`src/rtl/store_buffer.sv`:
```
// Posted-write store buffer between the core data port and data memory.
// Stores drain in order; loads merge pending bytes over the memory word.
//
// Ports:
//   Clk, Reset            clock, synchronous active-high reset
//   cpu_addr/wdata        byte address and right-aligned store data
//   cpu_we/re/funct3      store/load request and access size
//   cpu_rdata             load result, sized and extended per funct3
//   stall                 store blocked by a full buffer
//   misalign_err          one-cycle pulse after a dropped misaligned store
//   empty                 no pending entries
//   mem_waddr/wdata/wstrb head entry presented to memory
//   mem_we/mem_wready     head valid / memory accepts head
//   mem_raddr/mem_rword   word-aligned load address / raw memory word
module store_buffer #(
    parameter int DEPTH = 4,
    parameter int AW    = 32
) (
    input  logic          Clk,
    input  logic          Reset,
    input  logic [AW-1:0] cpu_addr,
    input  logic [31:0]   cpu_wdata,
    input  logic          cpu_we,
    input  logic          cpu_re,
    input  logic [2:0]    cpu_funct3,
    output logic [31:0]   cpu_rdata,
    output logic          stall,
    output logic          misalign_err,
    output logic          empty,
    output logic [AW-1:0] mem_waddr,
    output logic [31:0]   mem_wdata,
    output logic [3:0]    mem_wstrb,
    output logic          mem_we,
    input  logic          mem_wready,
    output logic [AW-1:0] mem_raddr,
    input  logic [31:0]   mem_rword
);

    localparam int PW = $clog2(DEPTH);
    localparam int CW = PW + 1;

    // Entry storage; not reset, validity comes from head/count only.
    logic [AW-3:0] waddr_q [DEPTH];
    logic [31:0]   data_q  [DEPTH];
    logic [3:0]    strb_q  [DEPTH];

    logic [PW-1:0] head_q;
    logic [PW-1:0] tail_q;
    logic [CW-1:0] count_q;

    logic          full;
    logic          push;
    logic          pop;
    logic          misaligned;
    logic [31:0]   st_data;
    logic [3:0]    st_strb;
    logic [31:0]   merged;
    logic [15:0]   sh;

    assign full  = (count_q == CW'(DEPTH));
    assign empty = (count_q == '0);
    assign stall = cpu_we & full;

    // Store encode: lane-align data and build byte enables.
    always_comb begin
        st_data    = cpu_wdata;
        st_strb    = 4'b1111;
        misaligned = 1'b0;
        case (cpu_funct3[1:0])
            2'b00: begin
                st_data = {4{cpu_wdata[7:0]}};
                st_strb = 4'b0001 << cpu_addr[1:0];
            end
            2'b01: begin
                st_data    = {2{cpu_wdata[15:0]}};
                st_strb    = cpu_addr[1] ? 4'b1100 : 4'b0011;
                misaligned = cpu_addr[0];
            end
            default: begin
                st_data    = cpu_wdata;
                st_strb    = 4'b1111;
                misaligned = (cpu_addr[1:0] != 2'b00);
            end
        endcase
    end

    // A full buffer refuses the store even when the head pops this cycle.
    assign push = cpu_we & ~full & ~misaligned;
    assign pop  = mem_we & mem_wready;

    always_ff @(posedge Clk) begin
        if (Reset) begin
            head_q       <= '0;
            tail_q       <= '0;
            count_q      <= '0;
            misalign_err <= 1'b0;
        end else begin
            // Only flag once the store is actually presented, not while stalled.
            misalign_err <= cpu_we & ~full & misaligned;
            if (push) begin
                tail_q <= tail_q + 1'b1;
            end
            if (pop) begin
                head_q <= head_q + 1'b1;
            end
            if (push & ~pop) begin
                count_q <= count_q + 1'b1;
            end else if (pop & ~push) begin
                count_q <= count_q - 1'b1;
            end
        end
    end

    always_ff @(posedge Clk) begin
        if (push) begin
            waddr_q[tail_q] <= cpu_addr[AW-1:2];
            data_q[tail_q]  <= st_data;
            strb_q[tail_q]  <= st_strb;
        end
    end

    assign mem_we    = ~empty;
    assign mem_waddr = {waddr_q[head_q], 2'b00};
    assign mem_wdata = data_q[head_q];
    assign mem_wstrb = strb_q[head_q];
    assign mem_raddr = {cpu_addr[AW-1:2], 2'b00};

    // Walk oldest to youngest so later matches overwrite earlier ones.
    always_comb begin
        logic [PW-1:0] idx;
        merged = mem_rword;
        for (int k = 0; k < DEPTH; k++) begin
            idx = head_q + PW'(k);
            if ((CW'(k) < count_q) &&
                (waddr_q[idx] == cpu_addr[AW-1:2])) begin
                for (int i = 0; i < 4; i++) begin
                    if (strb_q[idx][i]) begin
                        merged[8*i +: 8] = data_q[idx][8*i +: 8];
                    end
                end
            end
        end
    end

    assign sh = 16'(merged >> {cpu_addr[1:0], 3'b000});

    always_comb begin
        cpu_rdata = 32'h0;
        if (cpu_re) begin
            case (cpu_funct3)
                3'b000:  cpu_rdata = {{24{sh[7]}}, sh[7:0]};
                3'b001:  cpu_rdata = {{16{sh[15]}}, sh};
                3'b010:  cpu_rdata = merged;
                3'b100:  cpu_rdata = {24'h0, sh[7:0]};
                3'b101:  cpu_rdata = {16'h0, sh};
                default: cpu_rdata = 32'h0;
            endcase
        end
    end

endmodule

```
`config.mk`:
```
export PLATFORM = ihp-sg13g2
export DESIGN_NAME = store_buffer
export DESIGN_NICKNAME = d
export VERILOG_FILES = /design/src/rtl/store_buffer.sv
export SDC_FILE = /design/constraint.sdc
export NUM_CORES = 1
export LEC_CHECK = 0
export ABC_AREA = 1
export BUFFER_PORTS_ARGS = -buffer_cell sg13g2_buf_2
export CORE_ASPECT_RATIO = 0.5
export CORE_MARGIN = 20
export CORE_UTILIZATION = 60
export DETAILED_ROUTE_END_ITERATION = 10
export PLACE_DENSITY_LB_ADDON = 0.05
export SETUP_SLACK_MARGIN = 0.2
export SLEW_MARGIN = 15
export SYNTH_ARGS = -nofsm -noshare
export SYNTH_HDL_FRONTEND = slang
export SYNTH_SLANG_ARGS = --single-unit
```
`constraint.sdc`:
```
create_clock -name Clk -period 7.3 [get_ports Clk]
set_input_delay 1.46 -clock Clk [delete_from_list [all_inputs] [get_ports Clk]]
set_output_delay 1.46 -clock Clk [all_outputs]
set_load 0.01 [all_outputs]
```
# --- After elaboration in Yosys (flattened, before gate mapping) ---
# Memory sizes are Yosys's and may differ from the RTL's. A register that Yosys moved wholly into a read port is not among the register bits.
# Cells that the tools add are included.
op_classes:
  n_eq_ne: 10
  n_bitwise: 12
  muxes: 36
  order_cmp: 4
  n_shift: 2
  addsub: 6
  n_reduce_logical: 9
ops:
  columns: ["op", "n"]
  rows:
  - ["two-way mux 32 bit", 5]
  - ["case mux 32 bit (5 select lines)", 1]
  - ["two-way mux 8 bit", 16]
  - ["equality test 30 bit", 4]
  - ["case mux 32 bit (2 select lines)", 1]
  - ["right shift 32 x 5 -> 16 bit", 1]
  - ["two-way mux 2 bit", 6]
  - ["equality test 3 bit, second input constant", 3]
  - ["case mux 4 bit (2 select lines)", 1]
  - ["AND 1 bit", 7]
  - ["zero test 3 bit", 2]
  - ["< comparator 1 x 3 -> 1 bit, first input constant", 2]
  - ["< comparator 2 x 3 -> 1 bit, first input constant", 2]
  - ["two-way mux 3 bit", 2]
  - ["NOT 1 bit", 5]
  - ["adder 2 x 1 -> 2 bit, second input constant", 2]
  - ["adder 2 bit, second input constant", 2]
  - ["logical AND 1 bit", 4]
  - ["two-way mux 4 bit", 1]
  - ["nonzero test 2 bit", 2]
  - ["<< shifter 1 x 2 -> 4 bit, first input constant", 1]
  - ["adder 3 x 1 -> 3 bit, second input constant", 1]
  - ["equality test 3 x 1 -> 1 bit, second input constant", 1]
  - ["equality test 3 x 2 -> 1 bit, second input constant", 1]
  - ["5 further kinds", 6]
totals:
  out_inout_bits: 136
  mem_bits_rw: 264
  n_memories: 3
  wordCells: 86
  in_bits: 104
  reg_bits: 8
mem_list:
  columns: ["name", "depth", "word_bits", "read_ports", "rd_ports_with_merged_regs", "write_ports", "line", "rtl"]
  rows:
  - ["data_q", 4, 32, 4, 1, 1, "44", "logic [31:0] data_q [DEPTH];"]
  - ["waddr_q", 4, 30, 4, 1, 1, "43", "logic [AW-3:0] waddr_q [DEPTH];"]
  - ["strb_q", 4, 4, 4, 1, 1, "45", "logic [3:0] strb_q [DEPTH];"]

# --- Depth between registers and ports, before layout ---
# Gate-level depths: netlist of run 1.
logic_depth:
  ltp_word: 12
  mapped_depth: 32
  ltp_nobuf: 25

# --- Least setup slack after synthesis of run 1 ---
# Ideal clock, no wire load.
synth_timing:
  path_type: "input port to output port"
  from: "input cpu_addr[11]"
  to: "output cpu_rdata[21]"
  path_buffers: 6
  t_required_ps: 5840
  t_arrival_ps: 3153
  slack_ps: 2687
  stages: 27
  path_cell_list: "buf_1 > inv_1 > nand3_1 > nand2_1 > nor2_1 > nand2_1 > nor2_1 > nand2_1 > nor2_1 > buf_4 > nand2_1 > buf_4 > nand2_1 > nand3_1 > nand2_2 > nand2_2 > nand3_1 > nand2_2 > nor2b_2 > nand2_2 > nand2_2 > buf_8 > nand2_2 > nand2_2 > buf_8 > buf_16 > a21oi_2"
synth_via:
  elab_chain_len: 12
  word_cells_on_any_way: 27
  classes_between: "4 x eq/ne; 1 x shift; 18 x mux; 4 x reduce/logical"
synth_rtl:
  columns: ["item", "line", "rtl"]
  rows:
  - ["start, declared", "21", "input logic [AW-1:0] cpu_addr,"]
  - ["equality test 30 bit", "135", "(waddr_q[idx] == cpu_addr[AW-1:2])) begin"]
  - ["logical AND 1 bit", "134", "if ((CW'(k) < count_q) &&"]
  - ["two-way mux 32 bit", "134", null]
  - ["two-way mux 8 bit", "137", "if (strb_q[idx][i]) begin"]
  - ["two-way mux 32 bit", "134", null]
  - ["two-way mux 8 bit", "137", null]
  - ["two-way mux 32 bit", "134", null]
  - ["two-way mux 8 bit", "137", null]
  - ["two-way mux 32 bit (*)", "134", null]
  - ["right shift 32 x 5 -> 16 bit", "145", "assign sh = 16'(merged >> {cpu_addr[1:0], 3'b000});"]
  - ["case mux 32 bit (5 select lines) (*)", "150", "case (cpu_funct3)"]
  - ["two-way mux 32 bit (*)", "149", "if (cpu_re) begin"]
  - ["end, declared", "26", "output logic [31:0] cpu_rdata,"]
# Every way passes the cells marked *; elsewhere a longest branch is shown, timed or not.

# --- Final worst setup path of run 1 ---
layout_timing:
  from: "register head_q[0]"
  to: "output cpu_rdata[30]"
layout_via:
  elab_chain_len: 12
  word_cells_on_any_way: 30
  classes_between: "3 x add/sub; 3 x eq/ne; 1 x shift; 17 x mux; 3 x reduce/logical; 3 x memory"
layout_rtl:
  columns: ["item", "line", "rtl"]
  rows:
  - ["start, declared", "47", "logic [PW-1:0] head_q;"]
  - ["start signal, assigned", "104", "head_q <= head_q + 1'b1;"]
  - ["adder 2 x 1 -> 2 bit", "133", "idx = head_q + PW'(k);"]
  - ["memory (4 x 30 bit)", null, null]
  - ["equality test 30 bit", "135", null]
  - ["logical AND 1 bit", "134", null]
  - ["two-way mux 32 bit", "134", null]
  - ["two-way mux 8 bit", "137", null]
  - ["two-way mux 32 bit", "134", null]
  - ["two-way mux 8 bit", "137", null]
  - ["two-way mux 32 bit (*)", "134", null]
  - ["right shift 32 x 5 -> 16 bit", "145", null]
  - ["case mux 32 bit (5 select lines) (*)", "150", null]
  - ["two-way mux 32 bit (*)", "149", null]
# Marked as above.

==> flow_metrics.py, run 1 <==
metrics = {
    "status": {
        "run_status": "finished, final reports clean",
    },
    "worst_setup_path": {
        "critPathMaxFanout": 8,
        "worstPathArrival_ns": 4.61,
        "critPathSlowestCell": "buf_1",
        "reg2reg_from": "count_q[0]",
        "path_common_cell": "buf_1",
        "crit_type": "reg2out",
        "r2r_setup_slack_ns": 4.84,
        "endpoint_kind": "primary output",
        "rr_worst_depth": 11,
        "start_kind": "register",
        "max_stage_delay_ns": 0.28,
        "required_ns": 5.84,
        "worstReg2RegEnd": "data_q[1][27]",
    },
    "yosys": {
        "ys_warn_count": 1,
        "synth_cell_types": 35,
        "syn_area_mm2": 0.04476,
        "synth_seq_area_share_pct": 29.99,
        "synthTopCellsByArea": "dfrbpq_1 30%, nand2_1 17%, a21oi_1 8.7%, o21ai_1 7.1%, nand3_1 5.9%",
        "ys_ff_latch": 274,
        "yosysTopAreaCell": "dfrbpq_1",
        "syn_area_per_cell_um2": 11.66,
        "netlist.area_leader.share_pct": 29.99,
        "syn_inst": 3839,
    },
    "finish": {
        "fillers": 3985,
        "area_growth_pct": 10.63,
        "diodes": 0,
        "seqCellArea_mm2": 0.01342,
        "final_common_cell": "nand2_1",
        "nets": 4487,
        "multi_input_area_mm2": 0.02569,
        "final_cell_mix": "1,047 x nand2_1, 430 x a21oi_1, 349 x o21ai_1, 329 x buf_1, 325 x nor2_1",
        "drive_above_1_share_pct": 8.297,
    },
    "timing": {
        "finalMaxSlewViolations": 0,
        "worst_pin_slew_ns": 0.6437,
        "period_share_pct": 83.19,
        "timing.final.hold_violations": 0,
        "fanout_violations": 0,
        "whs_ns": 0.3162,
        "setup_tns_ns": 0,
        "setup_viol": 0,
        "rsz0062_at_grt": "no",
        "fmax_ghz": 0.1647,
        "setup_slack_ns": 1.227,
        "slew_headroom_pct": 74.33,
        "finClkSkew_ns": 0.008442,
        "finalCriticalPeriod_ns": 6.073,
    },
    "clock_network": {
        "ctsResizeCount": 0,
        "clk_latency_ns": 0.28,
        "cts_buffer_depth": 3,
        "clock_sinks": 274,
        "cts_inserted_buffers": 44,
        "postCtsHoldBufs": 0,
        "clk_pin_slew_ns": 0.02,
        "cts_tree": "done",
        "post_cts.repair.setup_buffers": 0,
        "root_buffer": "buf_16",
        "cts_max_level": 3,
    },
    "global_routing": {
        "overflow": 0,
        "use_metal4_pct": 1.158,
        "grt_pass1_vias": 25910,
        "grtUsagemetal2_pct": 37.88,
        "grt_antenna_before_repair": 0,
        "use_metal3_pct": 26.12,
        "grt_max_degree": 9,
        "top_usage_layer": "Metal2",
        "grt_pass1_wl_um": 187700,
        "grt_usage_pct": 15.97,
    },
    "die": {
        "placement_rows": 50,
        "nWellTaps": 0,
        "start_util_pct": 61.37,
        "die_w_um": 426.3,
        "core_area_mm2": 0.07294,
        "die_height_um": 233.1,
        "dieArea_mm2": 0.09939,
        "pin_count": 240,
    },
    "hold_path": {
        "hp-start": "waddr_q[2][4]",
        "hold_depth": 2,
        "hp-class": "reg2reg",
        "hold-path-endpoint": "waddr_q[2][4]",
    },
    "pwr": {
        "p_sw_mw": 3.962,
        "seqPwrFrac_pct": 33.5,
        "cellPowerDensity_mw_per_mm2": 188.0,
        "p_clk_share_pct": 16.2,
        "sw_frac_of_total_pct": 42.54,
        "leakage_nw": 1678,
        "internal_power_mw": 5.349,
        "peakVddDrop_v": 0.01650,
        "power_frac_comb_pct": 50.3,
    },
    "drt": {
        "drcViolationCount": 0,
        "wirelength_um": 126700,
        "post_drt_via_cell_ratio": 6.337,
        "wire_per_inst_um": 28.87,
        "antenna_left": 0,
        "num_vias": 27800,
        "drt-initial-drc-count": 2263,
        "first_pass_iters": 5,
    },
    "run": {
        "drv_cap": 0,
    },
    "placement": {
        "port_buffers": 235,
        "pre_cts_slack_ns": 1.583,
        "place_congestion": 0.6255,
        "hpwl_um": 105400,
    },
}
layer usage:
| metal | vias to the layer above | routed length [um] |
|---|---|---|
| Metal1 | 13520 | - |
| Metal3 | 1536 | 56610 |
| Metal5 | - | 386 |
| Metal2 | 12710 | 58200 |
| Metal4 | 43 | 11460 |
power by group through the flow:
| stage | Sequential, mW | Combinational (mW) | Clock (mW) |
|---|---|---|---|
| floorplan | 2.98 | 3.42 | 0 |
| global placement | 3.11 | 4.43 | 0 |
| detailed placement | 3.12 | 4.51 | 0 |
| CTS | 3.11 | 4.55 | 1.50 |
| global route | 3.17 | 5.09 | 1.56 |
| finish | 3.12 | 4.68 | 1.51 |
worst max-delay path by stage:
stage                         end  slack [ns]    startpoint
floorplan           cpu_rdata[21]        2.69  cpu_addr[11]
global placement    cpu_rdata[29]        1.65  cpu_addr[30]
detailed placement  cpu_rdata[30]        1.58  cpu_addr[26]
CTS                 cpu_rdata[30]        1.33     head_q[0]
global route        cpu_rdata[24]        0.88     head_q[0]
finish              cpu_rdata[30]        1.23     head_q[0]
per-stage QoR:
stage	utilization [%]	total power, mW	cell area, um^2	instances
3_3_place_gp	64.79	7.539	47260	4337
3_5_place_dp	64.79	7.636	47260	4337
5_1_grt	67.90	9.820	49520	4387
2_1_floorplan	-	6.402	46770	4115
6_report	67.90	9.312	49520	4387
4_1_cts	67.90	9.163	49520	4387
Yosys cell counts:
| cell | number |
|---|---|
| buf_4 | 22 |
| nor2b_1 | 23 |
| nand3b_1 | 7 |
| nor2b_2 | 1 |
| nand4_1 | 26 |
| dfrbpq_1 | 274 |
| a21oi_1 | 430 |
| nor2_2 | 11 |
| a22oi_1 | 74 |
| nand2_2 | 38 |
| mux2_1 | 93 |
| buf_1 | 222 |
| inv_1 | 273 |
| nor3_1 | 32 |
| inv_4 | 6 |
| nor3_2 | 3 |
| buf_16 | 17 |
| nand2b_1 | 94 |
| tielo | 1 |
| inv_8 | 1 |
| o21ai_1 | 349 |
| a21oi_2 | 15 |
| xor2_1 | 2 |
| a21o_1 | 13 |
| nand3_1 | 292 |
| buf_2 | 42 |
| nor2_1 | 325 |
| nand2_1 | 1047 |
| xnor2_1 | 36 |
| inv_2 | 2 |
| and3_1 | 9 |
| tiehi | 1 |
| buf_8 | 41 |
| and2_1 | 16 |
| and4_1 | 1 |
worst max-delay path, delay by kind of cell, from the launching register on:
kind	cells	cell delay (ns)
AOI/OAI and AO/OA	2	0.20
xor gates and xnor gates	1	0.14
buffers and inverters	11	2.25
DFF	1	0.21
and+or+nand+nor	20	1.53
cell type report:
class | instances | share of cell area, %
tie | 278 | 4.074
clock buffer | 50 | 4.580
timing repair buffer | 566 | 9.163
inverter | 282 | 3.198
multi-input combinational | 2937 | 51.88
sequential | 274 | 27.10
sequential cells by signal (all words and copies together), names as in the netlist, named ones only:
name,count
head_q,2
data_q,128
tail_q,2
waddr_q,120
strb_q,16
misalign_err,1
count_q,3
kinds of logic after synthesis:
kind of cell | synth area share [%]
AND/OR/NAND/NOR | 33.96
other | 0.03243
flip-flops | 29.99
multiplexers | 3.770
buffers and inverters | 12.59
AO/OA/AOI/OAI | 18.44
XOR/XNOR | 1.232
(Power assumes the default switching activity.)
==> inputs of run 2 (changes only) <==
- CORE_UTILIZATION: 60 -> 56
- clock period: 7.3 -> 5.2 ns (I/O delays scaled with it)
==> run 2 against run 1 <==
  * Largest cell class unchanged
  * Setup slack worse by 0.69 ns
  * Wire length is 1.6% higher
  * Critical path depth is 9 lower
  * Highest routed layer unchanged
  * Via count is 0.67% lower
  * Sequential power is 41% higher
  * Combinational power is 42% higher
==> flow_metrics.py, run 2 (synthesized netlist as in run 1, its figures left out) <==
metrics = {
    "placement": {
        "hpwl_um": 107800,
        "placedCellCount": 4344,
        "place_congestion": 0.6301,
        "port_buffers": 235,
    },
    "clock_network": {
        "root_buffer": "buf_16",
        "postCtsHoldBufs": 0,
        "cts_max_level": 3,
        "cts_tree": "done",
        "clk_latency_ns": 0.28,
        "clock_sinks": 274,
        "cts_buffer_depth": 3,
        "cts_inserted_buffers": 44,
        "clk_pin_slew_ns": 0.02,
    },
    "drt": {
        "post_drt_via_cell_ratio": 6.272,
        "drcViolationCount": 0,
        "wl_metal2_um": 58400,
        "first_pass_iters": 5,
        "metal4WireLength_um": 10950,
        "dr_wl_metal3_um": 58720,
        "wirelength_um": 128700,
        "drt-initial-drc-count": 2267,
        "wire_per_inst_um": 29.22,
        "num_vias": 27620,
        "antenna_left": 0,
    },
    "die": {
        "dieArea_mm2": 0.1055,
        "start_util_pct": 57.03,
        "placement_rows": 52,
        "die_w_um": 439.8,
        "pin_count": 240,
        "core_area_mm2": 0.07850,
        "die_height_um": 239.9,
        "nWellTaps": 0,
    },
    "worst_setup_path": {
        "start_kind": "register",
        "startpoint": "head_q[1]",
        "worstPathArrival_ns": 3.62,
        "endpoint_kind": "primary output",
        "reg2reg_from": "count_q[0]",
        "endpoint": "cpu_rdata[22]",
        "critPathMaxFanout": 8,
        "worstReg2RegEnd": "waddr_q[0][6]",
        "r2r_setup_slack_ns": 2.87,
        "crit_type": "reg2out",
        "rr_worst_depth": 9,
        "required_ns": 4.16,
    },
    "timing": {
        "finalCriticalPeriod_ns": 4.662,
        "finClkSkew_ns": 0.008275,
        "finalMaxSlewViolations": 0,
        "period_share_pct": 89.66,
        "fmax_ghz": 0.2145,
        "fanout_violations": 0,
        "worst_pin_slew_ns": 1.110,
        "setup_viol": 0,
        "setup_tns_ns": 0,
        "slew_headroom_pct": 55.71,
        "rsz0062_at_grt": "yes",
        "timing.final.hold_violations": 0,
    },
    "finish": {
        "largest_register_ffs": 128,
        "drive_above_1_share_pct": 9.017,
        "nets": 4503,
        "final_common_cell": "nand2_1",
        "area_growth_pct": 11.17,
        "seqCellArea_mm2": 0.01342,
        "multi_input_area_mm2": 0.02571,
        "final_cell_mix": "1,045 x nand2_1, 430 x a21oi_1, 349 x o21ai_1, 325 x nor2_1, 316 x buf_1",
        "top_register": "data_q",
        "fillers": 4482,
        "top_regs": "data_q x128, waddr_q x120, strb_q x16",
        "diodes": 0,
        "final_cells": 4403,
    },
    "global_routing": {
        "grt_max_degree": 9,
        "grtUsagemetal2_pct": 35.49,
        "grt_pass1_vias": 26090,
        "grt_pass1_wl_um": 189100,
        "top_usage_layer": "Metal2",
        "grt_antenna_before_repair": 0,
        "use_metal4_pct": 1.047,
        "overflow": 0,
        "use_metal3_pct": 25.52,
        "grt_usage_pct": 15.27,
    },
    "pwr": {
        "cellPowerDensity_mw_per_mm2": 264.2,
        "power.total_mw": 13.15,
        "leakage_nw": 1996,
        "peakVddDrop_v": 0.01995,
    },
    "hold_path": {
        "hp-class": "reg2reg",
    },
    "status": {
        "run_status": "finished, final reports clean",
    },
    "run": {
        "drv_cap": 0,
    },
}
==> run 2: critical path, stage by stage (launching register included) <==
cell	delay, ns
dfrbpq_1	0.30
buf_1	0.21
buf_2	0.19
buf_1	0.22
buf_1	0.25
nand3_1	0.13
nand2_1	0.07
xnor2_1	0.20
nand3_1	0.15
nor2_2	0.08
nand2_2	0.14
nor2_2	0.20
nand2_2	0.11
a21oi_2	0.08
nor2b_1	0.05
nand2_2	0.05
nand3_1	0.09
nand2_2	0.05
nor2b_2	0.04
nand2_2	0.04
nand2_2	0.12
nand2_2	0.06
nand2_2	0.14
buf_2	0.19
a21oi_2	0.08
buf_2	0.10
==> run 2: routing by layer <==
layer,up-vias,part of all wire (%)
Metal1,13530,-
Metal2,12660,45
Metal3,1386,46
Metal4,44,8.5
Metal5,-,0.46
==> run 2: repair_timing <==
action,CTS,global route
pin swaps,1,1
resized for setup,0,20
setup buffers,6,3
setup endpoints to repair,11,31
==> run 2: worst min path at each step <==
stage | start | end | depth (start not counted)
6_report | waddr_q[2][10] | waddr_q[2][10] | 2
5_1_grt | data_q[2][1] | data_q[2][1] | 2
4_1_cts | waddr_q[2][10] | waddr_q[2][10] | 2
3_5_place_dp | waddr_q[2][10] | waddr_q[2][10] | 2
3_3_place_gp | waddr_q[2][10] | waddr_q[2][10] | 2
2_1_floorplan | data_q[2][7] | data_q[2][7] | 2
==> run 2: power by group <==
part / internal [mW] / switching (mW)
Clock: 1.40 / 0.714
Combinational: 2.29 / 4.36
Sequential: 3.87 / 0.514
==> run 2: area by class of cell <==
class | instances | share of cell area (%)
Timing Repair Buffer | 582 | 9.574
Clock buffer | 50 | 4.557
Sequential cell | 274 | 26.97
Tie cell | 278 | 4.054
Multi-Input combinational cell | 2937 | 51.66
Inverter | 282 | 3.183
==> run 2: metrics by stage <==
step / worst slack, ns / hold slack, ns / instance area [um^2] / utilization (%)
6_report: 0.5379 / 0.3105 / 49770 / 63.40
5_1_grt: 0.1881 / 0.3292 / 49770 / 63.40
4_1_cts: 0.2473 / 0.3064 / 49680 / 63.29
3_5_place_dp: 0.4721 / 0.2985 / 47340 / 60.31
3_3_place_gp: 0.5893 / 0.2910 / 47340 / 60.31
2_1_floorplan: 1.427 / 0.2783 / 46770 / -
==> inputs of run 3 (changes only) <==
- REMOVE_ABC_BUFFERS: unset -> 1
==> run 3 against run 2 <==
  * Power hardly changed
  * Fmax is 0.49% lower
  * Die area stayed put
  * Flip-flop and latch count stayed put
  * Register-to-register slack better by 0.09 ns
  * Global-route usage hardly changed
  * Clock skew is 0.0017 ns higher
  * Clock power hardly changed
  * First-iteration DRC count is 1.6% lower
  * Largest power group unchanged
  * Core utilization is 0.072 points higher
  * Final area is 0.11% higher
==> flow_metrics.py, run 3 (synthesized netlist as in run 1, its figures left out) <==
metrics = {
    "worst_setup_path": {
        "required_ns": 4.16,
        "start_kind": "register",
        "endpoint_kind": "primary output",
        "critPathSlowestCell": "nor2b_1",
        "crit_type": "reg2out",
        "crit_chain": "buf_2 > buf_1 > buf_1 > buf_1 > buf_1 > nor2_1 > a21oi_1 > nand2_1 > nand2_1 > xnor2_1 > nand2_1 > inv_1 > nand4_1 > nor2_1 > nand3_1 > nor2b_1 > a21oi_1 > o21ai_1 > nand2_1 > a21oi_1 > buf_2",
        "worstPathArrival_ns": 3.65,
        "critPathMaxFanout": 8,
        "max_stage_delay_ns": 0.43,
    },
    "drt": {
        "drcViolationCount": 0,
        "post_drt_via_cell_ratio": 6.261,
        "antenna_left": 0,
        "first_pass_iters": 5,
        "num_vias": 27630,
        "wire_per_inst_um": 29.15,
        "drt-initial-drc-count": 2230,
        "wirelength_um": 128600,
    },
    "global_routing": {
        "grt_max_degree": 9,
        "overflow": 0,
        "grt_antenna_before_repair": 0,
        "grt_usage_pct": 15.31,
        "grt_pass1_wl_um": 190200,
        "grt_pass1_vias": 26000,
    },
    "timing": {
        "worst_pin_slew_ns": 0.4685,
        "whs_ns": 0.3048,
        "finalCriticalPeriod_ns": 4.685,
        "fanout_violations": 0,
        "finalMaxSlewViolations": 0,
        "setup_slack_ns": 0.5150,
        "period_share_pct": 90.10,
        "rsz0062_at_grt": "no",
        "slew_headroom_pct": 81.32,
        "finClkSkew_ns": 0.009996,
        "setup_viol": 0,
        "setup_tns_ns": 0,
        "timing.final.hold_violations": 0,
        "fmax_ghz": 0.2134,
    },
    "die": {
        "die_height_um": 239.9,
        "placement_rows": 52,
        "dieArea_mm2": 0.1055,
        "pin_count": 240,
        "die_w_um": 439.8,
        "nWellTaps": 0,
        "start_util_pct": 57.03,
        "core_area_mm2": 0.07850,
    },
    "clock_network": {
        "clk_pin_slew_ns": 0.02,
        "postCtsHoldBufs": 0,
        "cts_tree": "done",
        "cts_inserted_buffers": 44,
        "clk_latency_ns": 0.28,
        "cts_max_level": 3,
        "root_buffer": "buf_16",
        "clock_sinks": 274,
        "cts_buffer_depth": 3,
    },
    "pwr": {
        "internal_power_mw": 7.565,
        "sw_frac_of_total_pct": 42.43,
        "seqPwrFrac_pct": 33.3,
        "p_clk_share_pct": 16.1,
        "power.total_mw": 13.14,
        "cellPowerDensity_mw_per_mm2": 263.8,
        "leakage_nw": 1983,
        "peakVddDrop_v": 0.02596,
        "p_sw_mw": 5.578,
        "power_frac_comb_pct": 50.6,
    },
    "placement": {
        "hpwl_um": 107100,
        "pre_cts_slack_ns": 0.4823,
        "place_congestion": 0.5977,
        "port_buffers": 235,
        "place_area_mm2": 0.04739,
        "placedCellCount": 4351,
    },
    "finish": {
        "drive_above_1_share_pct": 8.906,
        "fin_util_pct": 63.47,
        "area_growth_pct": 11.30,
        "fin_area_mm2": 0.04982,
        "final_common_cell": "nand2_1",
        "largest_register_ffs": 128,
        "final_cell_mix": "1,046 x nand2_1, 430 x a21oi_1, 349 x o21ai_1, 330 x buf_1, 325 x nor2_1",
        "fillers": 4542,
        "multi_input_area_mm2": 0.02570,
        "top_register": "data_q",
        "top_regs": "data_q x128, waddr_q x120, strb_q x16",
        "seqCellArea_mm2": 0.01343,
        "final_cells": 4413,
        "nets": 4513,
        "diodes": 0,
    },
    "run": {
        "drv_cap": 0,
    },
    "hold_path": {
        "hp-class": "reg2reg",
    },
    "status": {
        "run_status": "finished, final reports clean",
    },
}
## run 3: worst paths after layout
| kind | slack, ns | cells after the start | from | to |
|---|---|---|---|---|
| max | 0.51 | 21 | head_q[0] | cpu_rdata[0] |
| min | 0.30 | 2 | waddr_q[2][17] | waddr_q[2][17] |
| max reg2reg | 2.96 | 11 | count_q[0] | data_q[3][12] |
| min reg2reg | 0.30 | 2 | waddr_q[2][17] | waddr_q[2][17] |
## run 3: power by group through the flow
| stage | clock (mW) | sequential, mW | combinational (mW) |
|---|---|---|---|
| floorplan | 0 | 4.37 | 4.51 |
| global placement | 0 | 4.36 | 6.29 |
| detailed placement | 0 | 4.38 | 6.40 |
| CTS | 2.12 | 4.37 | 6.47 |
| global route | 2.20 | 4.45 | 7.25 |
| finish | 2.12 | 4.38 | 6.65 |
## run 3: area by class of cell
cell class	count	area share [%]
tie cells	278	4.050
flip-flops and latches	274	26.95
repair buffers	592	9.680
inverters	282	3.179
clock buffers	50	4.552
multi-input cells	2937	51.59
## run 3: critical path: cells and delay by family (launching register included)
family	cells	cell delay, ns
xor gates and xnor gates	1	0.09
AOI/OAI and AO/OA	4	0.54
buffers and inverters	7	1.03
DFF	1	0.26
and+or+nand+nor	9	1.44
## run 3: repair_timing
item | in CTS | in global routing
pin swaps | 2 | 3
resized for setup | 0 | 13
cloned | 0 | 0
hold endpoints to repair | 0 | 0
endpoints found under the setup margin | 1 | 31
setup buffers | 8 | 4
## run 3: routing by layer
metal / global-route usage, % / vias to the layer above / routed length (um)
Metal1: - / 13550 / -
Metal2: 35.60 / 12730 / 59170
Metal3: 25.53 / 1294 / 58810
Metal4: 1.227 / 48 / 10110
Metal5: 0.03183 / - / 535
